The PDK used here is IHP SG13G2 with a modified .lib file: the timing, capacitance and power values were changed, while the .lef, .gds and wire RC files are unchanged. All results below are for the modified .lib, and differ from what the original PDK gives.

`src/rtl/base_shiftl_pack.sv`:
```
// rtl/base_shiftl_pack.sv - lane packer: variable-count beats packed densely into full words.
// Optional BASE_SHIFTL_PACK_CHK_EN adds the sticky o_err protocol-error output.
module base_shiftl_pack #(
  parameter int width      = 8,
  parameter int ways       = 4,
  parameter int cnt_width  = $clog2(ways + 1),
  parameter int fill_width = $clog2(2 * ways)
) (
  input  logic                   clk,
  input  logic                   rst_n,
  input  logic                   i_v,
  output logic                   i_r,
  input  logic [ways*width-1:0]  i_d,
  input  logic [cnt_width-1:0]   i_cnt,
  input  logic                   i_flush,
  output logic                   o_v,
  input  logic                   o_r,
  output logic [ways*width-1:0]  o_d,
  output logic [cnt_width-1:0]   o_cnt
`ifdef BASE_SHIFTL_PACK_CHK_EN
  ,
  output logic                   o_err
`endif
);

  localparam int BW = 2 * ways * width;
  localparam logic [fill_width-1:0] WAYS_F = fill_width'(ways);
  localparam logic [cnt_width-1:0]  WAYS_C = cnt_width'(ways);

  logic [BW-1:0]          lane_buf, buf_nxt;
  logic [fill_width-1:0]  fill, fill_nxt, drained;
  logic                   flush_pend, flush_nxt;
  logic [cnt_width-1:0]   ecnt;
  logic [ways*width-1:0]  masked;
  logic                   ofire, ifire;

  always_comb begin
    ecnt   = (i_cnt > WAYS_C) ? WAYS_C : i_cnt;
    masked = '0;
    for (int k = 0; k < ways; k++) begin
      if (k < int'(ecnt)) masked[k*width +: width] = i_d[k*width +: width];
    end
  end

  // Output side: a word is offered once full, or when a flush has left a partial word.
  always_comb begin
    o_v   = (fill >= WAYS_F) | (flush_pend & (fill != '0));
    o_cnt = (fill >= WAYS_F) ? WAYS_C : cnt_width'(fill);
    o_d   = lane_buf[ways*width-1:0];
  end

  assign ofire   = o_v & o_r;
  assign drained = fill - (ofire ? fill_width'(o_cnt) : '0);
  // Appends only ever land at lane >= ways while a word is pending, so o_d stays stable.
  assign i_r     = !flush_pend & (drained < WAYS_F);
  assign ifire   = i_v & i_r;

  always_comb begin
    buf_nxt = lane_buf >> ((ofire ? int'(o_cnt) : 0) * width);
    if (ifire) buf_nxt = buf_nxt | (BW'(masked) << (int'(drained) * width));
    fill_nxt  = drained + (ifire ? fill_width'(ecnt) : '0);
    flush_nxt = flush_pend;
    if (ifire & i_flush & (fill_nxt != '0)) flush_nxt = 1'b1;
    else if (ofire & (fill_nxt == '0))      flush_nxt = 1'b0;
  end

  always_ff @(posedge clk or negedge rst_n) begin
    if (!rst_n) begin
      lane_buf   <= '0;
      fill       <= '0;
      flush_pend <= 1'b0;
    end else begin
      lane_buf   <= buf_nxt;
      fill       <= fill_nxt;
      flush_pend <= flush_nxt;
    end
  end

`ifdef BASE_SHIFTL_PACK_CHK_EN
  logic beat_bad;

  always_comb begin
    beat_bad = (i_cnt > WAYS_C);
    for (int k = 0; k < ways; k++) begin
      if ((k >= int'(i_cnt)) && (i_d[k*width +: width] != '0)) beat_bad = 1'b1;
    end
  end

  always_ff @(posedge clk or negedge rst_n) begin
    if (!rst_n)                o_err <= 1'b0;
    else if (ifire & beat_bad) o_err <= 1'b1;
  end
`endif

endmodule
```
`config.mk`:
```
export PLATFORM = ihp-sg13g2
export DESIGN_NAME = base_shiftl_pack
export DESIGN_NICKNAME = d
export VERILOG_FILES = /design/src/rtl/base_shiftl_pack.sv
export SDC_FILE = /design/constraint.sdc
export NUM_CORES = 1
export LEC_CHECK = 0
export ABC_AREA = 1
export ABC_CLOCK_PERIOD_IN_PS = 1400
export BUFFER_PORTS_ARGS = -buffer_cell sg13g2_buf_2
export CORE_MARGIN = 25
export CORE_UTILIZATION = 50
export DETAILED_ROUTE_END_ITERATION = 6
export LIB_FILES = /design/modified/sg13g2_stdcell_typ_1p20V_25C.lib
export PLACE_DENSITY = 0.7
export SLEW_MARGIN = 5
export SYNTH_ARGS = -nofsm -noshare
export SYNTH_HDL_FRONTEND = slang
export SYNTH_SLANG_ARGS = --single-unit
```
`constraint.sdc`:
```
create_clock -name clk -period 1.4 [get_ports clk]
set_clock_uncertainty 0.1 [all_clocks]
set_input_delay 0.14 -clock clk [delete_from_list [all_inputs] [get_ports clk]]
set_output_delay 0.14 -clock clk [all_outputs]
set_load 0.05 [all_outputs]
```
`ihp-sg13g2_excerpts/config.mk`:
```
# Some lines of ihp-sg13g2/config.mk
# A value set with ?= is a default, which the design's own settings replace.
export DONT_USE_CELLS += \
sg13g2_lgcp_1 \
sg13g2_sighold \
sg13g2_slgcp_1 \
sg13g2_dfrbp_2
export MIN_ROUTING_LAYER    ?= Metal2
export MAX_ROUTING_LAYER    ?= Metal5
```
`ihp-sg13g2_excerpts/tech.lef`:
```
# Some lines of ihp-sg13g2/lef/sg13g2_tech.lef
LAYER Metal2
  TYPE ROUTING ;
  DIRECTION VERTICAL ;
  PITCH 0.48 ;
  WIDTH 0.20 ;
END Metal2
LAYER Metal3
  TYPE ROUTING ;
  DIRECTION HORIZONTAL ;
  PITCH 0.42 ;
  WIDTH 0.20 ;
END Metal3
LAYER Metal4
  TYPE ROUTING ;
  DIRECTION VERTICAL ;
  PITCH 0.48 ;
  WIDTH 0.20 ;
END Metal4
LAYER Metal5
  TYPE ROUTING ;
  DIRECTION HORIZONTAL ;
  PITCH 0.42 ;
  WIDTH 0.20 ;
END Metal5
# Some lines of ihp-sg13g2/lef/sg13g2_stdcell.lef
SITE CoreSite
  CLASS CORE ;
  SIZE 0.48 BY 3.78 ;
END CoreSite
```
`ihp-sg13g2_excerpts/setRC.tcl`:
```
# Some lines of ihp-sg13g2/setRC.tcl
# Resistance in kohm and capacitance in pF, per um of wire. Final timing uses extracted values instead.
set_layer_rc -layer Metal2 -resistance 2.53519E-03 -capacitance 1.69121E-04
set_layer_rc -layer Metal3 -resistance 1.54329E-03 -capacitance 1.82832E-04
set_layer_rc -layer Metal4 -resistance 6.31424E-04 -capacitance 1.66454E-04
set_layer_rc -layer Metal5 -resistance 6.84051E-04 -capacitance 8.57431E-05
set_wire_rc -signal -resistance 2.07259E-03 -capacitance 1.73072E-04
set_wire_rc -clock -resistance 2.48603E-03 -capacitance 1.44812E-04
```
`ihp-sg13g2_excerpts/modified/cells.lib`:
```
/* Modified .lib (not the original IHP SG13G2 values) */
/* Excerpt of the modified library that the flow read. It holds, for a selection of cell families,
   the type with the most total area after synthesis (run 1). It also covers part of the worst setup
   path after layout (run 1). Some of that path's arcs have their delay table, with only the index
   points near the path's slews and loads. The other tables are samples, cut to their first index
   points. Other cells, attributes and tables are omitted. */
/* /design/modified/sg13g2_stdcell_typ_1p20V_25C.lib (modified) */
library (sg13g2_stdcell_typ_1p20V_25C) {
  delay_model : table_lookup;
  capacitive_load_unit (1,pf);
  leakage_power_unit : "1pW";
  time_unit : "1ns";
  voltage_unit : "1V";
  nom_voltage : 1.2;
  power_lut_template (POWER_7x7ds1) {
    variable_1 : input_transition_time;
    variable_2 : total_output_net_capacitance;
  }
  lu_table_template (TIMING_DELAY_7x7ds1) {
    variable_1 : input_net_transition;
    variable_2 : total_output_net_capacitance;
  }
  power_lut_template (passive_POWER_7x1ds1) {
    variable_1 : input_transition_time;
  }
  cell (sg13g2_a21oi_1) {
    area : 9.072;
    cell_leakage_power : 116.767;
    pin (Y) {
      direction : "output";
      function : "!((A1*A2)+B1)";
      max_capacitance : 0.3;
      timing () {
        related_pin : "A1";
        timing_sense : negative_unate;
        timing_type : combinational;
        cell_rise (TIMING_DELAY_7x7ds1) {
          index_1 ("0.0186, 0.0966");
          index_2 ("0.001, 0.0234");
          values ( \
            "0.0544158, 0.207295", \
            "0.0842714, 0.244948" \
          );
        }
      }
    }
    pin (A1) {
      direction : "input";
      capacitance : 0.00319476;
      rise_capacitance : 0.00316508;
      fall_capacitance : 0.00322444;
    }
    pin (A2) {
      direction : "input";
      capacitance : 0.00323246;
      rise_capacitance : 0.00328157;
      fall_capacitance : 0.00318335;
    }
    pin (B1) {
      direction : "input";
      capacitance : 0.00305099;
      rise_capacitance : 0.00312573;
      fall_capacitance : 0.00297626;
    }
  }
  cell (sg13g2_and2_1) {
    area : 9.072;
    cell_leakage_power : 176.141;
    pin (X) {
      direction : "output";
      function : "(A*B)";
      max_capacitance : 0.3;
      timing () {
        related_pin : "B";
        timing_sense : positive_unate;
        timing_type : combinational;
        cell_rise (TIMING_DELAY_7x7ds1) {
          index_1 ("0.0186, 0.0966, 0.174");
          index_2 ("0.001, 0.0234");
          values ( \
            "0.051731, 0.101986", \
            "0.0743009, 0.125132", \
            "0.0896878, 0.141394" \
          );
        }
      }
    }
    pin (A) {
      direction : "input";
      capacitance : 0.00256799;
      rise_capacitance : 0.00256981;
      fall_capacitance : 0.00256615;
    }
    pin (B) {
      direction : "input";
      capacitance : 0.00256148;
      rise_capacitance : 0.00261539;
      fall_capacitance : 0.00250757;
    }
  }
  cell (sg13g2_buf_1) {
    area : 7.2576;
    cell_leakage_power : 103.698;
    pin (X) {
      direction : "output";
      function : "A";
      max_capacitance : 0.3;
      timing () {
        related_pin : "A";
        timing_sense : positive_unate;
        timing_type : combinational;
        cell_rise (TIMING_DELAY_7x7ds1) {
          index_1 ("0.0186, 0.0966, 0.174");
          index_2 ("0.0234, 0.039");
          values ( \
            "0.110702, 0.152535", \
            "0.143259, 0.18516", \
            "0.163948, 0.205769" \
          );
        }
      }
    }
    pin (A) {
      direction : "input";
      capacitance : 0.00224076;
      rise_capacitance : 0.0022698;
      fall_capacitance : 0.00221171;
    }
  }
  cell (sg13g2_dfrbpq_1) {
    area : 48.9888;
    cell_leakage_power : 648.355;
    pin (Q) {
      direction : "output";
      function : "IQ";
      max_capacitance : 0.3;
      timing () {
        related_pin : "CLK";
        timing_sense : non_unate;
        timing_type : rising_edge;
        cell_rise (TIMING_DELAY_7x7ds1) {
          index_1 ("0.0186, 0.0966, 0.174");
          index_2 ("0.001, 0.0234");
          values ( \
            "0.12036, 0.170598", \
            "0.14929, 0.199971", \
            "0.169055, 0.219643" \
          );
        }
      }
    }
    pin (CLK) {
      direction : "input";
      capacitance : 0.00293586;
      rise_capacitance : 0.00314751;
      fall_capacitance : 0.00268893;
      internal_power () {
        rise_power (passive_POWER_7x1ds1) {
          index_1 ("0.0186, 0.0966");
          values ( \
            "0.00806416, 0.00778216" \
          );
        }
      }
    }
    pin (D) {
      direction : "input";
      capacitance : 0.0015048;
      rise_capacitance : 0.0014941;
      fall_capacitance : 0.0015155;
    }
    pin (RESET_B) {
      direction : "input";
      capacitance : 0.00539186;
      rise_capacitance : 0.00540239;
      fall_capacitance : 0.00538308;
    }
    ff (IQ,IQN) {
      clear : "RESET_B'";
      clocked_on : "CLK";
      next_state : "D";
    }
  }
  cell (sg13g2_inv_1) {
    area : 5.4432;
    cell_leakage_power : 67.4134;
    pin (Y) {
      direction : "output";
      function : "!(A)";
      max_capacitance : 0.3;
      timing () {
        related_pin : "A";
        timing_sense : negative_unate;
        timing_type : combinational;
        cell_rise (TIMING_DELAY_7x7ds1) {
          index_1 ("0.0186, 0.0966");
          index_2 ("0.001, 0.0234, 0.039");
          values ( \
            "0.0160405, 0.0662196, 0.0999469", \
            "0.0310701, 0.0993556, 0.134427" \
          );
        }
      }
      internal_power () {
        related_pin : "A";
        rise_power (POWER_7x7ds1) {
          index_1 ("0.0186, 0.0966");
          index_2 ("0.001, 0.0234");
          values ( \
            "0.00145764, 0.00187443", \
            "0.0014572, 0.00164242" \
          );
        }
      }
    }
    pin (A) {
      direction : "input";
      capacitance : 0.00349829;
      rise_capacitance : 0.00356142;
      fall_capacitance : 0.00343517;
    }
  }
  cell (sg13g2_nand2_1) {
    area : 7.2576;
    cell_leakage_power : 74.746;
    pin (Y) {
      direction : "output";
      function : "!(A*B)";
      max_capacitance : 0.3;
      timing () {
        related_pin : "A";
        timing_sense : negative_unate;
        timing_type : combinational;
        cell_rise (TIMING_DELAY_7x7ds1) {
          index_1 ("0.0186, 0.0966");
          index_2 ("0.001, 0.0234, 0.039");
          values ( \
            "0.0261257, 0.0998893, 0.14961", \
            "0.0502614, 0.14894, 0.200435" \
          );
        }
      }
    }
    pin (A) {
      direction : "input";
      capacitance : 0.00277049;
      rise_capacitance : 0.00281053;
      fall_capacitance : 0.00273045;
    }
    pin (B) {
      direction : "input";
      capacitance : 0.002859;
      rise_capacitance : 0.00297219;
      fall_capacitance : 0.00274579;
    }
  }
  cell (sg13g2_nor2_1) {
    area : 7.2576;
    cell_leakage_power : 89.5574;
    pin (Y) {
      direction : "output";
      function : "!(A+B)";
      max_capacitance : 0.3;
      timing () {
        related_pin : "B";
        timing_sense : negative_unate;
        timing_type : combinational;
        cell_rise (TIMING_DELAY_7x7ds1) {
          index_1 ("0.0186, 0.0966, 0.174");
          index_2 ("0.001, 0.0234");
          values ( \
            "0.025165, 0.119198", \
            "0.041406, 0.144263", \
            "0.0501787, 0.167879" \
          );
        }
      }
      internal_power () {
        related_pin : "B";
        rise_power (POWER_7x7ds1) {
          index_1 ("0.0186, 0.0966");
          index_2 ("0.001, 0.0234");
          values ( \
            "0.00199674, 0.00237021", \
            "0.00192217, 0.00214379" \
          );
        }
      }
    }
    pin (A) {
      direction : "input";
      capacitance : 0.00325353;
      rise_capacitance : 0.00322303;
      fall_capacitance : 0.00328402;
    }
    pin (B) {
      direction : "input";
      capacitance : 0.00312339;
      rise_capacitance : 0.00320226;
      fall_capacitance : 0.00304451;
    }
  }
  cell (sg13g2_nor2b_1) {
    area : 9.072;
    pin (Y) {
      direction : "output";
      function : "!(A+!B_N)";
      max_capacitance : 0.3;
      timing () {
        related_pin : "B_N";
        timing_sense : positive_unate;
        timing_type : combinational;
        cell_fall (TIMING_DELAY_7x7ds1) {
          index_1 ("0.0186, 0.0966");
          index_2 ("0.001, 0.0234");
          values ( \
            "0.0418394, 0.0801725", \
            "0.0655499, 0.104721" \
          );
        }
      }
    }
    pin (A) {
      direction : "input";
      capacitance : 0.00312812;
      rise_capacitance : 0.0032072;
      fall_capacitance : 0.00304905;
    }
    pin (B_N) {
      direction : "input";
      capacitance : 0.00242455;
      rise_capacitance : 0.00245686;
      fall_capacitance : 0.00239224;
    }
  }
  cell (sg13g2_o21ai_1) {
    area : 9.072;
    cell_leakage_power : 196.292;
    pin (Y) {
      direction : "output";
      function : "!((A1+A2)*B1)";
      max_capacitance : 0.3;
      timing () {
        related_pin : "A1";
        timing_sense : negative_unate;
        timing_type : combinational;
        cell_rise (TIMING_DELAY_7x7ds1) {
          index_1 ("0.0186, 0.0966, 0.174");
          index_2 ("0.001, 0.0234, 0.039");
          values ( \
            "0.0534732, 0.178902, 0.264787", \
            "0.0762786, 0.204826, 0.290938", \
            "0.0911072, 0.227012, 0.313439" \
          );
        }
      }
    }
    pin (A1) {
      direction : "input";
      capacitance : 0.00421444;
      rise_capacitance : 0.00433023;
      fall_capacitance : 0.00409865;
    }
    pin (A2) {
      direction : "input";
      capacitance : 0.00417575;
      rise_capacitance : 0.00440942;
      fall_capacitance : 0.00394207;
    }
    pin (B1) {
      direction : "input";
      capacitance : 0.00401204;
      rise_capacitance : 0.00412453;
      fall_capacitance : 0.00389955;
    }
  }
  cell (sg13g2_xnor2_1) {
    area : 14.5152;
    cell_leakage_power : 140.232;
    pin (Y) {
      direction : "output";
      function : "!(A^B)";
      max_capacitance : 0.3;
      timing () {
        related_pin : "A";
        timing_sense : non_unate;
        timing_type : combinational;
        cell_rise (TIMING_DELAY_7x7ds1) {
          index_1 ("0.0186, 0.0966");
          index_2 ("0.001, 0.0234, 0.039");
          values ( \
            "0.0446048, 0.15286, 0.226605", \
            "0.067189, 0.179238, 0.253281" \
          );
        }
      }
    }
    pin (A) {
      direction : "input";
      capacitance : 0.00646506;
      rise_capacitance : 0.00650323;
      fall_capacitance : 0.00642689;
    }
    pin (B) {
      direction : "input";
      capacitance : 0.00585156;
      rise_capacitance : 0.00587605;
      fall_capacitance : 0.00582706;
    }
  }
}
```
(results with the modified .lib)
# Yosys cells after proc, flatten, opt, wreduce, memory -nomap -nowiden
# Index checks and enable logic that the tools add are counted.
# classes
n_addsub	2
mul	0
div	0
order_cmp	7
eq_ne	0
shift	2
n_mux	12
n_bitwise	9
n_reduce_logical	5
# ops
cell	count
64-bit two-way mux	1
64-bit bitwise OR	1
32-bit by 6-bit left shift with 64-bit output	1
64-bit by 6-bit >> shifter with 64-bit output	1
8-bit two-way mux	4
3-bit two-way mux	5
1-bit AND	7
1-bit by 3-bit less-than comparator with 1-bit output, first input constant	2
2-bit by 3-bit less-than comparator with 1-bit output, first input constant	2
3-bit nonzero test	2
3-bit adder	1
3-bit >= comparator, second input constant	1
3-bit greater-than comparator, second input constant	1
3-bit logical NOT	1
3-bit less-than comparator, second input constant	1
3-bit subtractor	1
1-bit two-way mux	2
2-bit nonzero test	1
1-bit logical NOT	1
1-bit bitwise OR	1
# word_totals
register_bits	68
latchBits	0
ram_bits	0
mem_bits_ro	0
inputBits	40
output_inout_bits	37
word_cells	40
mem_count	0

# Depth between registers and ports, before layout
# Gate-level depths: netlist (run 1).
# depth
depth_word	15
ltp_mapped	15
depth_no_buf	13

# Worst setup path before layout (run 1)
# No wires, ideal clock.
# synth_path
kind	register to register
start	reg fill[1]
end	reg lane_buf[13]
setup_time_ns	0.093
t_arrival_ns	1.068
slack_ns	0.139
stages_incl_launch_ff	13
period_less_slack_ns	1.261
cell_sequence	dfrbpq_1 inv_2 nor2_1 inv_1 nor3_2 buf_8 nor2_1 buf_4 inv_2 buf_2 nor3_1 nor3_1 nand2_1
# synth_rtl
item	line	text
start: declaration	31	logic [fill_width-1:0] fill, fill_nxt, drained;
start signal: assignment	74	fill <= fill_nxt;
3-bit >= comparator	48	o_cnt = (fill >= WAYS_F) ? WAYS_C : cnt_width'(fill);
3-bit two-way mux *	48	
net o_cnt[1]	19	output logic [cnt_width-1:0] o_cnt
parallel branches: the longest is 5 deep, another holds 3-bit subtractor	--	
64-bit two-way mux *	60	if (ifire) buf_nxt = buf_nxt | (BW'(masked) << (int'(drained) * width));
net buf_nxt[13]	30	logic [BW-1:0] lane_buf, buf_nxt;
end signal: assignment	73	lane_buf <= buf_nxt;
end: declaration	30	
# Mark *: on every way through the listed nets, which the timed path passes.
# A chain may end at the register's enable or synchronous reset.

# Worst setup path in the final report (run 1)
# layout_path
start	reg fill[1]
end	reg lane_buf[17]
# layout_between
elab_chain_len	10
# layout_lines
item	line
parallel branches: the longest is 9 deep, another holds 3-bit >= comparator	--
64-bit two-way mux *	60
net buf_nxt[17]	30
# Marks and branches as above.

# Use of the excerpt's cells after synthesis (run 1)
# synth_cell_usage
lib_cell	count	area_um2
dfrbpq_1	68	3331.2
nor2_1	364	2641.8
nor2b_1	79	716.7
inv_1	118	642.3
buf_1	42	304.8
nand2_1	40	290.3
o21ai_1	31	281.2
and2_1	14	127.0
a21oi_1	11	99.8
xnor2_1	1	14.5
types not in the excerpt (16)	173	1850.6
all cells	941	10300.2

# Worst setup path after layout (run 1), arc by arc
# With extracted wires. A load is pins plus wire; the timer also models wire resistance, so a delay can differ from the table's value at that load.
# layout_launch
kind	register to register
launch_clock_arrival_ns	0.2956
# layout_arcs
lib_cell	arc	edge_in_out	wire_delay_in_ns	in_slew_ns	output_load_pF	cell_delay_ns	out_arrival_ns
dfrbpq_1	CLK to Q	rise to rise	0.0000	0.0266	0.0223	0.1709	0.4666
inv_2	A to Y	rise to fall	0.0004	0.0753	0.0190	0.0460	0.5129
nor2_1	B to Y	fall to rise	0.0001	0.0344	0.0107	0.0700	0.5831
inv_1	A to Y	rise to fall	0.0001	0.0763	0.0073	0.0425	0.6256
nor3_2	A to Y	fall to rise	0.0001	0.0297	0.0287	0.1400	0.7656
nor2_2	B to Y	rise to fall	0.0003	0.1476	0.0562	0.1092	0.8751
nor2_2	B to Y	fall to rise	0.0013	0.0820	0.0423	0.1298	1.0062
buf_1	A to X	rise to rise	0.0003	0.1338	0.0342	0.1818	1.1882
and2_1	B to X	rise to rise	0.0004	0.1394	0.0089	0.1010	1.2896
nor2_1	B to Y	rise to fall	0.0001	0.0364	0.0065	0.0290	1.3187
nor2b_1	B_N to Y	fall to fall	0.0001	0.0247	0.0040	0.0489	1.3677
inv_1	A to Y	fall to rise	0.0000	0.0236	0.0021	0.0195	1.3872
# layout_path_end
t_arrival_ns	1.3872
t_required_ns	1.5050
slack_ns	0.1178

(results with the modified .lib)
==> impl_results.md, run 1 <==
- Outcome: finished with violations
- Failing checks: max-fanout violations
- Max-slew headroom: between 80% and 90%
- Top-count cell post-synth: nor2_1
- Hold Path Class: input pin to flip-flop
- RSZ-0062 raised after global routing: no
- Post-synthesis compound-gate area fraction: 4.02%
- First-pass GRT wire length: between 30 and 40 mm
- CTS Buf Count: 17
- CP required: about 1.5 ns
- Main combinational cell family by area after synthesis: simple AND/OR/NAND/NOR gates
- DRT iter0 DRCs: approximately 330
- Max-fanout violation count: 1
- Total die area: between 0.03 and 0.04 sq mm
- Number of filler cells placed in the layout: roughly 1,200
- # IOs: 77
- Final hold violations: 0
- Final Instance Area: 0.0119 sq mm
- Post-route setup slack: around 0.12 ns
- Pre-CTS setup slack: ~0.091 ns
- Post-DRT Antenna Nets: 0
- Drc violations: 0
- Clock Tree Buf Depth: 2
- WL Metal4: ~930 um
- Grt ovf: 0
- CTS root buf: buf_8
- WP data arrival: between 1 and 1.5 ns
- Pins over their slew limit: 0
- Port Buffers: between 70 and 80
- PD cells: between 800 and 900 mW/mm^2
- Crit-path cells: inv_2 > nor2_1 > inv_1 > nor3_2 > nor2_2 > nor2_2 > buf_1 > and2_1 > nor2_1 > nor2b_1 > inv_1
- Largest stage delay, worst path: ~0.18 ns
- Core ar.: between 0.02 and 0.025 sq mm
- Chip width: just under 200 um
- Share of the synthesized area in the top cell type: 32.3%
- Least-Margin Pin Slew: around 0.31 ns
- Well Taps: 0
- H-tree levels: 4
- Sequential area share after synthesis: about 32%
- Max-cap violations: 0
- Drt wl/cell: approximately 23 um
- Setup Viol. Count Final: 0
- GRT Total Usage: roughly 9%
- Crit path max fanout: 7
- Area of the multi-input gates: about 0.0055 sq mm
- Initial Utilization: 51.5%
- Tcrit/Tclk final: between 90% and 100%
- Syn_nets: slightly below 1,000
- Post-synthesis area per instance: ~11 sq um
- WS Path Type: flip-flop to flip-flop
- Share of cells above drive strength 1: between 15 and 20%
- Mux cell area share after synthesis: 0%
- Post-Syn Area: between 0.01 and 0.015 sq mm
- TritonRoute pass-1 iters: 4
- Post-synthesis xor/xnor area fraction: less than 1%
- Die Ht: approximately 190 um
- Largest net degree at the start of global routing: 17
- #FFs+latches synth: 68
- Initial antenna violation count: 0
- VDD IR-drop max: roughly 16 mV
- FF/Latch Area: between 0.003 and 0.004 sq mm
- DR WL Metal3: between 10 and 15 mm
- Detailed Route WL: about 24 mm
- Vias: 5,831
- Reg clk slew, reported paths: around 0.03 ns
- Top_reg_cell synth: dfrbpq_1
- Startpoint Class: flip-flop
- Vias/cell: about 5.4
- Post-synthesis simple-gate area fraction: approximately 49%
- Yosys warns: 1
- Clock Sink Count: between 60 and 70
- Final min period: approximately 1.3 ns
- Total power: 0.0100 W
- Synth area leader: dfrbpq_1
- Clock insertion delay at the later pin of the skew report: ~0.30 ns
- Metal2 Routed Length: between 10 and 15 mm
- Area grow syn2layout: 15.8%
- Dpl hpwl: ~19 mm
- CTS tree: built
- CP max stage cell: buf_1
- Placer Congestion: slightly above 0.5
- DP Area: 0.0110 sq mm
- # nets final: approximately 1,100
- Pleak: between 700 and 800 nW
- Synth area leaders: dfrbpq_1 (32%), nor2_1 (26%), nor3_1 (8.2%), nor2b_1 (7.0%), inv_1 (6.2%)
- Post-layout util: roughly 60%
- Worst setup EP type: flip-flop
- Fmax: 780 MHz
- Vias in the first global route: 5,908
- Setup_tns: 0 ns
- Post-synthesis cell type count: 26
- Synth cell count leaders: nor2_1 (364), inv_1 (118), nor3_1 (93), nor2b_1 (79), dfrbpq_1 (68)
- Antenna Cells: 0
- Gate Count Post-Synth: 941
- Top sig layer: Metal4
- Site row count: 37
-- stage by stage --
| step | std cells | hold WS (ns) |
|---|---|---|
| floorplan | 941 | 0.110 |
| global placement | 1036 | 0.134 |
| detailed placement | 1036 | 0.129 |
| CTS | 1067 | 0.0121 |
| global route | 1071 | 0.0124 |
| finish | 1071 | 0.0405 |
-- layout by cell type, fill, tap and decap left out, types with 4 or more instances in the layout --
master | synthesis | layout
nor3_1 | 93 | 93
inv_2 | 5 | 5
buf_8 | 6 | 5
buf_1 | 42 | 63
nor3_2 | 4 | 4
buf_2 | 16 | 101
nor2_2 | 13 | 13
dlygate4sd3_1 | 0 | 4
o21ai_1 | 31 | 31
a21oi_1 | 11 | 11
buf_4 | 10 | 4
nor2b_2 | 4 | 4
nor2_1 | 364 | 364
inv_4 | 5 | 5
inv_1 | 118 | 130
nor2b_1 | 79 | 79
and2_1 | 14 | 14
dfrbpq_1 | 68 | 68
nand2b_1 | 5 | 5
buf_16 | 1 | 16
nand2_1 | 40 | 40
-- layer usage --
layer / vias to the layer above / GRT usage, %
Metal5: - / 0
Metal4: 0 / 0.0842
Metal3: 165 / 14.4
Metal2: 2558 / 22.3
Metal1: 3108 / -
-- worst max-delay path, delay by kind of cell, from the launching register on --
| kind | cells | cell delay (ns) |
|---|---|---|
| buf+inv | 4 | 0.29 |
| flops | 1 | 0.17 |
| simple gates | 7 | 0.63 |
-- where the power goes --
part / internal [W] / switching, W
logic: 0.00155 / 0.00370
clock network: 0.000947 / 0.000762
registers: 0.00275 / 0.000324
total: 0.00525 / 0.00478
-- kinds of logic (layout without fill, tap and decap cells) --
group,after synthesis,after routing
and+or+nand+nor,624,624
buffers and inverters,203,333
DFF,68,68
AOI/OAI and AO/OA,45,45
xor gates and xnor gates,1,1
-- registers in the layout, indices dropped and copies added, names as in the netlist --
register	cells
fill	3
lane_buf	64
flush_pend	1
-- what timing repair did --
item                                    CTS  global route
hold buffers                              2             2
hold endpoints to repair                  6             2
endpoints found under the setup margin    0            28
setup buffers                             0             2
resized for setup                         0             9
-- path summary, 6_finish.rpt --
check	startpoint	end	depth (start not counted)	slack, ns
worst max-delay path	fill[1]$_DFF_PN0_	lane_buf[17]$_DFF_PN0_	11	0.12
worst min-delay path	i_d[30]	lane_buf[54]$_DFF_PN0_	5	0.04
worst max register to register	fill[1]$_DFF_PN0_	lane_buf[17]$_DFF_PN0_	11	0.12
worst min register to register	lane_buf[63]$_DFF_PN0_	lane_buf[63]$_DFF_PN0_	1	0.14
max in group asynchronous	rst_n	lane_buf[50]$_DFF_PN0_	4	0.51
min in group asynchronous	rst_n	lane_buf[21]$_DFF_PN0_	2	0.32
-- area by class of cell --
| class | instances | share of cell area (%) |
|---|---|---|
| timing repair buffer | 176 | 13.3 |
| sequential | 68 | 27.9 |
| multi-input combinational | 670 | 45.7 |
| clock buffer | 17 | 6.28 |
| clock inverter | 12 | 0.548 |
| inverter | 128 | 6.15 |
Note: power is estimated with default switching activity, not from simulation.
==> inputs of run 2 (changes only) <==
Settings changed: BUFFER_PORTS_ARGS -buffer_cell sg13g2_buf_2 to not set, CTS_BUF_LIST set to sg13g2_buf_16, DONT_BUFFER_PORTS set to 1, GPL_TIMING_DRIVEN set to 0, PLACE_DENSITY 0.7 to 0.66.
(results with the modified .lib)
==> impl_results.md, run 2 (synthesis results as in run 1) <==
- Metal4 Usage GRT: 1.19% (was 0.0842%)
- Startpoint Class: flip-flop (unchanged)
- TritonRoute pass-1 iters: 5 (was 4)
- Routing usage on Metal2: 26.9% (was 22.3%)
- Most frequent cells in the layout: nor2_1 (354), inv_1 (127), nor3_1 (90) (was nor2_1 (364), inv_1 (130), buf_2 (101))
- Total power: 0.0109 W (was 0.0100 W)
- Crit-path cells: inv_2 > nor4_2 > buf_8 > nor2b_1 > buf_4 > buf_4 > buf_4 > buf_4 > nor2_1 > inv_1 > o21ai_1 > nor2_1 > nor2_1 > nand2_1 (was inv_2 > nor2_1 > inv_1 > nor3_2 > nor2_2 > nor2_2 > buf_1 > and2_1 > nor2_1 > nor2b_1 > inv_1)
- Post-layout util: 61.3% (was 59.6%)
- Clock Tree Buf Depth: 2 (unchanged)
- Dpl hpwl: 24.1 mm (was 19.0 mm)
- Grt ovf: 0 (unchanged)
- Die Ht: 194 um (unchanged)
- GRT Total Usage: 11.6% (was 8.99%)
- Tcrit/Tclk final: 95.0% (was 91.6%)
- Outcome: finished with violations (unchanged)
- Antenna Cells: 0 (unchanged)
- Least-Margin Pin Slew: 0.833 ns (was 0.313 ns)
- Well Taps: 0 (unchanged)
- Total die area: 0.0375 sq mm (unchanged)
- PD cells: 886 mW/mm^2 (was 841 mW/mm^2)
- DRT iter0 DRCs: 546 (was 329)
- Final min period: 1.33 ns (was 1.28 ns)
- Chip width: 194 um (unchanged)
- Vias in the first global route: 6,078 (was 5,908)
- Core ar.: 0.0200 sq mm (unchanged)
- WHS: 0.0451 ns (was 0.0405 ns)
- Initial Utilization: 51.5% (unchanged)
- Number of filler cells placed in the layout: 1,218 (was 1,179)
- Area of the multi-input gates: 0.00553 sq mm (was 0.00545 sq mm)
- Fmax: 752 MHz (was 780 MHz)
- Clock insertion delay at the later pin of the skew report: 0.21 ns (was 0.30 ns)
- WP data arrival: 1.35 ns (was 1.39 ns)
- Post-DRT Antenna Nets: 0 (unchanged)
- Final hold violations: 0 (unchanged)
- CTS root buf: buf_16 (was buf_8)
- Drt wl/cell: 30.9 um (was 22.5 um)
- CP required: 1.42 ns (was 1.50 ns)
- Initial antenna violation count: 0 (unchanged)
- Largest stage delay, worst path: 0.16 ns (was 0.18 ns)
- Setup Viol. Count Final: 0 (unchanged)
- R2R setup slack: 0.07 ns (was 0.12 ns)
- Port Buffers: 0 (was 76)
- Detailed Route WL: 32.0 mm (was 24.1 mm)
- Vias: 6,313 (was 5,831)
- Metal3 usage: 19.0% (was 14.4%)
- VDD IR-drop max: 9.08 mV (was 16.4 mV)
- Worst setup EP type: flip-flop (unchanged)
- Area grow syn2layout: 19.0% (was 15.8%)
- Share of cells above drive strength 1: 14.7% (was 15.0%)
- Largest net degree at the start of global routing: 69 (was 17)
- Max-fanout violation count: 4 (was 1)
- First-pass GRT wire length: 46.0 mm (was 37.8 mm)
- Failing checks: max-fanout violations (unchanged)
- Reg clk slew, reported paths: 0.02 ns (was 0.03 ns)
- # nets final: 1,064 (was 1,101)
- Crit path max fanout: 8 (was 7)
- WS Path Type: flip-flop to flip-flop (unchanged)
- Largest reg by FF count: lane_buf (unchanged)
- Hold Path Class: input pin to flip-flop (unchanged)
- Worst path most repeated cell: buf_4
- FF/Latch Area: 0.00334 sq mm (was 0.00333 sq mm)
- Max-slew headroom: 66.8% (was 87.5%)
- Vias/cell: 6.11 (was 5.44)
- H-tree levels: 4 (unchanged)
- Commonest non-fill, non-tap cell in the layout: nor2_1 (unchanged)
- Pins over their slew limit: 0 (unchanged)
- Pleak: 688 nW (was 720 nW)
- Site row count: 37 (unchanged)
- Drc violations: 0 (unchanged)
- Kind of cell adding the most delay to the critical path: buffers and inverters (was simple AND/OR/NAND/NOR gates)
- CTS Buf Count: 17 (unchanged)
- CP max stage cell: dfrbpq_2 (was buf_1)
- GR peak layer: Metal2 (unchanged)
- Biggest regs: lane_buf (64), fill (3), flush_pend (1) (unchanged)
- Clock Sink Count: 68 (unchanged)
- Max FFs per register: 64 (unchanged)
- Max-cap violations: 0 (unchanged)
- CTS tree: built (unchanged)
- # IOs: 77 (unchanged)
- Worst path buffer plus inverter count: 7 (was 4)
- Placer Congestion: 0.530 (was 0.518)
==> run 2: worst paths after layout <==
path | from | end | cells after the start
max in group asynchronous | rst_n | lane_buf[26]$_DFF_PN0_ | 1
worst max register to register | fill[0]$_DFF_PN0_ | lane_buf[28]$_DFF_PN0_ | 14
worst min-delay path | i_v | flush_pend$_DFFE_PN0P_ | 4
worst min register to register | lane_buf[57]$_DFF_PN0_ | lane_buf[57]$_DFF_PN0_ | 2
min in group asynchronous | rst_n | lane_buf[0]$_DFF_PN0_ | 1
worst max-delay path | fill[0]$_DFF_PN0_ | lane_buf[28]$_DFF_PN0_ | 14
==> run 2: tightest hold or removal path: cells and delay by family <==
| family | cells | cell delay [ns] |
|---|---|---|
| AO/OA/AOI/OAI | 1 | 0.08 |
| buffers and inverters | 1 | 0.03 |
| AND/OR/NAND/NOR | 2 | 0.08 |
==> run 2: layout make-up <==
cell class	count	area share (%)
multi-input combinational	670	45.1
sequential	68	27.2
timing repair buffer	66	8.54
clock buffer	17	6.29
buffer	73	6.29
inverter	128	6.05
clock inverter	12	0.533
==> run 2: report_power, final <==
part           total (W)  switching (W)  internal [W]
clock            0.00175       0.000780      0.000970
combinational    0.00606        0.00424       0.00182
sequential       0.00306       0.000303       0.00276
==> run 2: timing repair <==
action	CTS	global route
resized for setup	100	28
endpoints found under the setup margin	68	58
hold buffers	2	3
pin swaps	6	8
hold endpoints to repair	70	29
setup buffers	6	9
==> run 2: through the flow <==
step	worst slack (ns)	cells	TNS (ns)	cell area, sq um
floorplan	0.139	941	0	10300
global placement	-0.117	941	-3.51	10300
detailed placement	-1.01	988	-36.39	10600
CTS	0.00500	1024	0	12100
global route	-0.0133	1034	-0.0252	12300
finish	0.0696	1034	0	12300
==> run 2: per-layer routing <==
| metal | vias up | routed length (um) |
|---|---|---|
| Metal2 | 2904 | 14100 |
| Metal4 | 28 | 2820 |
| Metal1 | 3046 | - |
| Metal5 | - | 379 |
| Metal3 | 335 | 14700 |
==> inputs of run 3 (changes only) <==
Settings changed: PLACE_DENSITY 0.66 to not set, PLACE_DENSITY_LB_ADDON set to 0.05.
(results with the modified .lib)
==> impl_results.md, run 3 (synthesis results as in run 1) <==
- TritonRoute pass-1 iters: 4 (was 5)
- VDD IR-drop max: 8.33 mV (was 9.08 mV)
- Outcome: finished with violations (unchanged)
- Initial antenna violation count: 0 (unchanged)
- Well Taps: 0 (unchanged)
- Crit-path cells: buf_1 > nor2_2 > nor2_1 > nor2_2 > nor3_2 > buf_8 > nor2_2 > inv_4 > buf_16 > nor2_2 > buf_8 > inv_4 > buf_16 > buf_16 > buf_16 > nor2_2 > nor2b_1 > o21ai_1 (was inv_2 > nor4_2 > buf_8 > nor2b_1 > buf_4 > buf_4 > buf_4 > buf_4 > nor2_1 > inv_1 > o21ai_1 > nor2_1 > nor2_1 > nand2_1)
- Share of cells above drive strength 1: 14.8% (was 14.7%)
- # nets final: 1,062 (was 1,064)
- Reg2Reg Capture Point: lane_buf[34]$_DFF_PN0_ (was lane_buf[28]$_DFF_PN0_)
- Worst path buffer plus inverter count: 9 (was 7)
- Pins over their slew limit: 0 (unchanged)
- Clk pwr share: 15.8% (was 16.1%)
- Clock Tree Buf Depth: 2 (unchanged)
- Gate power share: 56.5% (was 55.7%)
- Most frequent cells in the layout: nor2_1 (354), inv_1 (126), nor3_1 (89) (was nor2_1 (354), inv_1 (127), nor3_1 (90))
- Largest stage delay, worst path: 0.15 ns (was 0.16 ns)
- Kind of cell adding the most delay to the critical path: buffers and inverters (unchanged)
- Detailed Route WL: 32.9 mm (was 32.0 mm)
- Total power: 0.0110 W (was 0.0109 W)
- Drt wl/cell: 31.9 um (was 30.9 um)
- Grt ovf: 0 (unchanged)
- Initial Utilization: 51.5% (unchanged)
- Final min period: 1.37 ns (was 1.33 ns)
- Number of filler cells placed in the layout: 1,161 (was 1,218)
- Max FFs per register: 64 (unchanged)
- CTS root buf: buf_16 (unchanged)
- Port Buffers: 0 (unchanged)
- Vias: 6,370 (was 6,313)
- Largest reg by FF count: lane_buf (unchanged)
- Die Ht: 194 um (unchanged)
- WS Path Type: flip-flop to flip-flop (unchanged)
- Drc violations: 0 (unchanged)
- Hold Path Class: input pin to async pin (was input pin to flip-flop)
- Commonest non-fill, non-tap cell in the layout: nor2_1 (unchanged)
- CTS tree: built (unchanged)
- Worst path most repeated cell: nor2_2 (was buf_4)
- Site row count: 37 (unchanged)
- Reg2Reg Depth: 18 (was 14)
- Antenna Cells: 0 (unchanged)
- First-pass GRT wire length: 47.9 mm (was 46.0 mm)
- WP data arrival: 1.38 ns (was 1.35 ns)
- Sequential power share: 27.7% (was 28.2%)
- Max-slew headroom: 86.9% (was 66.8%)
- Max-fanout violation count: 1 (was 4)
- Dpl hpwl: 24.8 mm (was 24.1 mm)
- Crit path max fanout: 8 (unchanged)
- DRT iter0 DRCs: 522 (was 546)
- Final hold violations: 68 (was 0)
- CP required: 1.41 ns (was 1.42 ns)
- Least-Margin Pin Slew: 0.329 ns (was 0.833 ns)
- Clock insertion delay at the later pin of the skew report: 0.20 ns (was 0.21 ns)
- Core ar.: 0.0200 sq mm (unchanged)
- H-tree levels: 4 (unchanged)
- Sw Share: 49.3% (was 49.0%)
- Biggest regs: lane_buf (64), fill (3), flush_pend (1) (unchanged)
- Area grow syn2layout: 19.5% (was 19.0%)
- WHS: -0.0835 ns (was 0.0451 ns)
- Vias/cell: 6.17 (was 6.11)
- CP max stage cell: dfrbpq_2 (unchanged)
- Reg clk slew, reported paths: 0.02 ns (about the same)
- R2R setup slack: 0.03 ns (was 0.07 ns)
- Largest net degree at the start of global routing: 69 (unchanged)
- Pleak: 701 nW (was 688 nW)
- Startpoint Class: flip-flop (unchanged)
- Clock Sink Count: 68 (unchanged)
- Post-DRT Antenna Nets: 0 (unchanged)
- Setup Viol. Count Final: 0 (unchanged)
- GRT Total Usage: 12.0% (was 11.6%)
- Hold buffers post-CTS: 1 (was 2)
- Worst setup EP type: flip-flop (unchanged)
- Reg2reg start: fill[1]$_DFF_PN0_ (was fill[0]$_DFF_PN0_)
- Int Pwr: 0.00560 W (was 0.00554 W)
- Chip width: 194 um (unchanged)
- Fmax: 728 MHz (was 752 MHz)
- CTS Buf Count: 17 (unchanged)
- Switching pwr: 0.00544 W (was 0.00533 W)
- Placer Congestion: 0.519 (was 0.530)
- # IOs: 77 (unchanged)
- Vias in the first global route: 6,105 (was 6,078)
- PD cells: 897 mW/mm^2 (was 886 mW/mm^2)
- Tcrit/Tclk final: 98.1% (was 95.0%)
- Max-cap violations: 0 (unchanged)
- Failing checks: negative hold slack, max-fanout violations (was max-fanout violations)
- Total die area: 0.0375 sq mm (unchanged)
==> run 3: changes by cell type in the layout (fill, tap and decap cells not counted), moves of 2 or more <==
cell           change
buf_1              +6
buf_4              -5
nand2_2            +2
nand2_1            -2
nor2b_2            +2
dlygate4sd3_1      -4
buf_8              +8
nor2b_1            -2
buf_2              -7
==> run 3: how the worst max path moves through the flow <==
| stage | from | end | slack, ns | cells after the start |
|---|---|---|---|---|
| global placement | fill[1]$_DFF_PN0_ | lane_buf[13]$_DFF_PN0_ | -0.18 | 12 |
| finish | fill[1]$_DFF_PN0_ | lane_buf[34]$_DFF_PN0_ | 0.03 | 18 |
| global route | fill[1]$_DFF_PN0_ | lane_buf[34]$_DFF_PN0_ | -0.01 | 18 |
| CTS | flush_pend$_DFFE_PN0P_ | lane_buf[14]$_DFF_PN0_ | 0.0003 | 15 |
| floorplan | fill[1]$_DFF_PN0_ | lane_buf[13]$_DFF_PN0_ | 0.14 | 12 |
| detailed placement | fill[1]$_DFF_PN0_ | lane_buf[25]$_DFF_PN0_ | -1.07 | 17 |
==> run 3: per-layer routing <==
layer	vias to the layer above	wire length, um	GRT usage [%]
Metal4	18	3200	2.03
Metal2	2944	14300	27.3
Metal1	3042	-	-
Metal5	-	246	0.104
Metal3	366	15200	19.8
==> run 3: cell type report <==
| class | count | area, sq um | share of cell area, % |
|---|---|---|---|
| multi-input combinational | 670 | 5540 | 45.0 |
| inverter | 128 | 744 | 6.04 |
| buffer | 74 | 789 | 6.41 |
| sequential | 68 | 3340 | 27.1 |
| clock inverter | 12 | 65.3 | 0.531 |
| timing repair buffer | 63 | 1060 | 8.61 |
| clock buffer | 17 | 771 | 6.26 |
==> run 3: per-stage QoR <==
| stage | TNS, ns | util (%) | instances | worst slack (ns) | area [sq um] |
|---|---|---|---|---|---|
| floorplan | 0 | - | 941 | 0.139 | 10300 |
| global placement | -3.58 | 51.5 | 941 | -0.178 | 10300 |
| detailed placement | -38.20 | 53.2 | 988 | -1.07 | 10600 |
| CTS | 0 | 60.2 | 1024 | 0.000253 | 12000 |
| global route | -0.0392 | 61.5 | 1032 | -0.0135 | 12300 |
| finish | 0 | 61.5 | 1032 | 0.0266 | 12300 |
==> run 3: repair_timing <==
action	CTS	global route
cloned	0	0
setup endpoints to repair	68	58
pin swaps	5	12
gates resized for setup	95	40
setup buffers	7	8
endpoints found under the hold margin	47	68
==> run 3: power by group through the flow <==
stage,clock network (W),logic (W),registers (W)
6_report,0.00174,0.00624,0.00306
5_1_grt,0.00185,0.00680,0.00312
4_1_cts,0.00177,0.00593,0.00306
3_5_place_dp,0,0.00557,0.00307
3_3_place_gp,0,0.00530,0.00305
2_1_floorplan,0,0.00411,0.00298
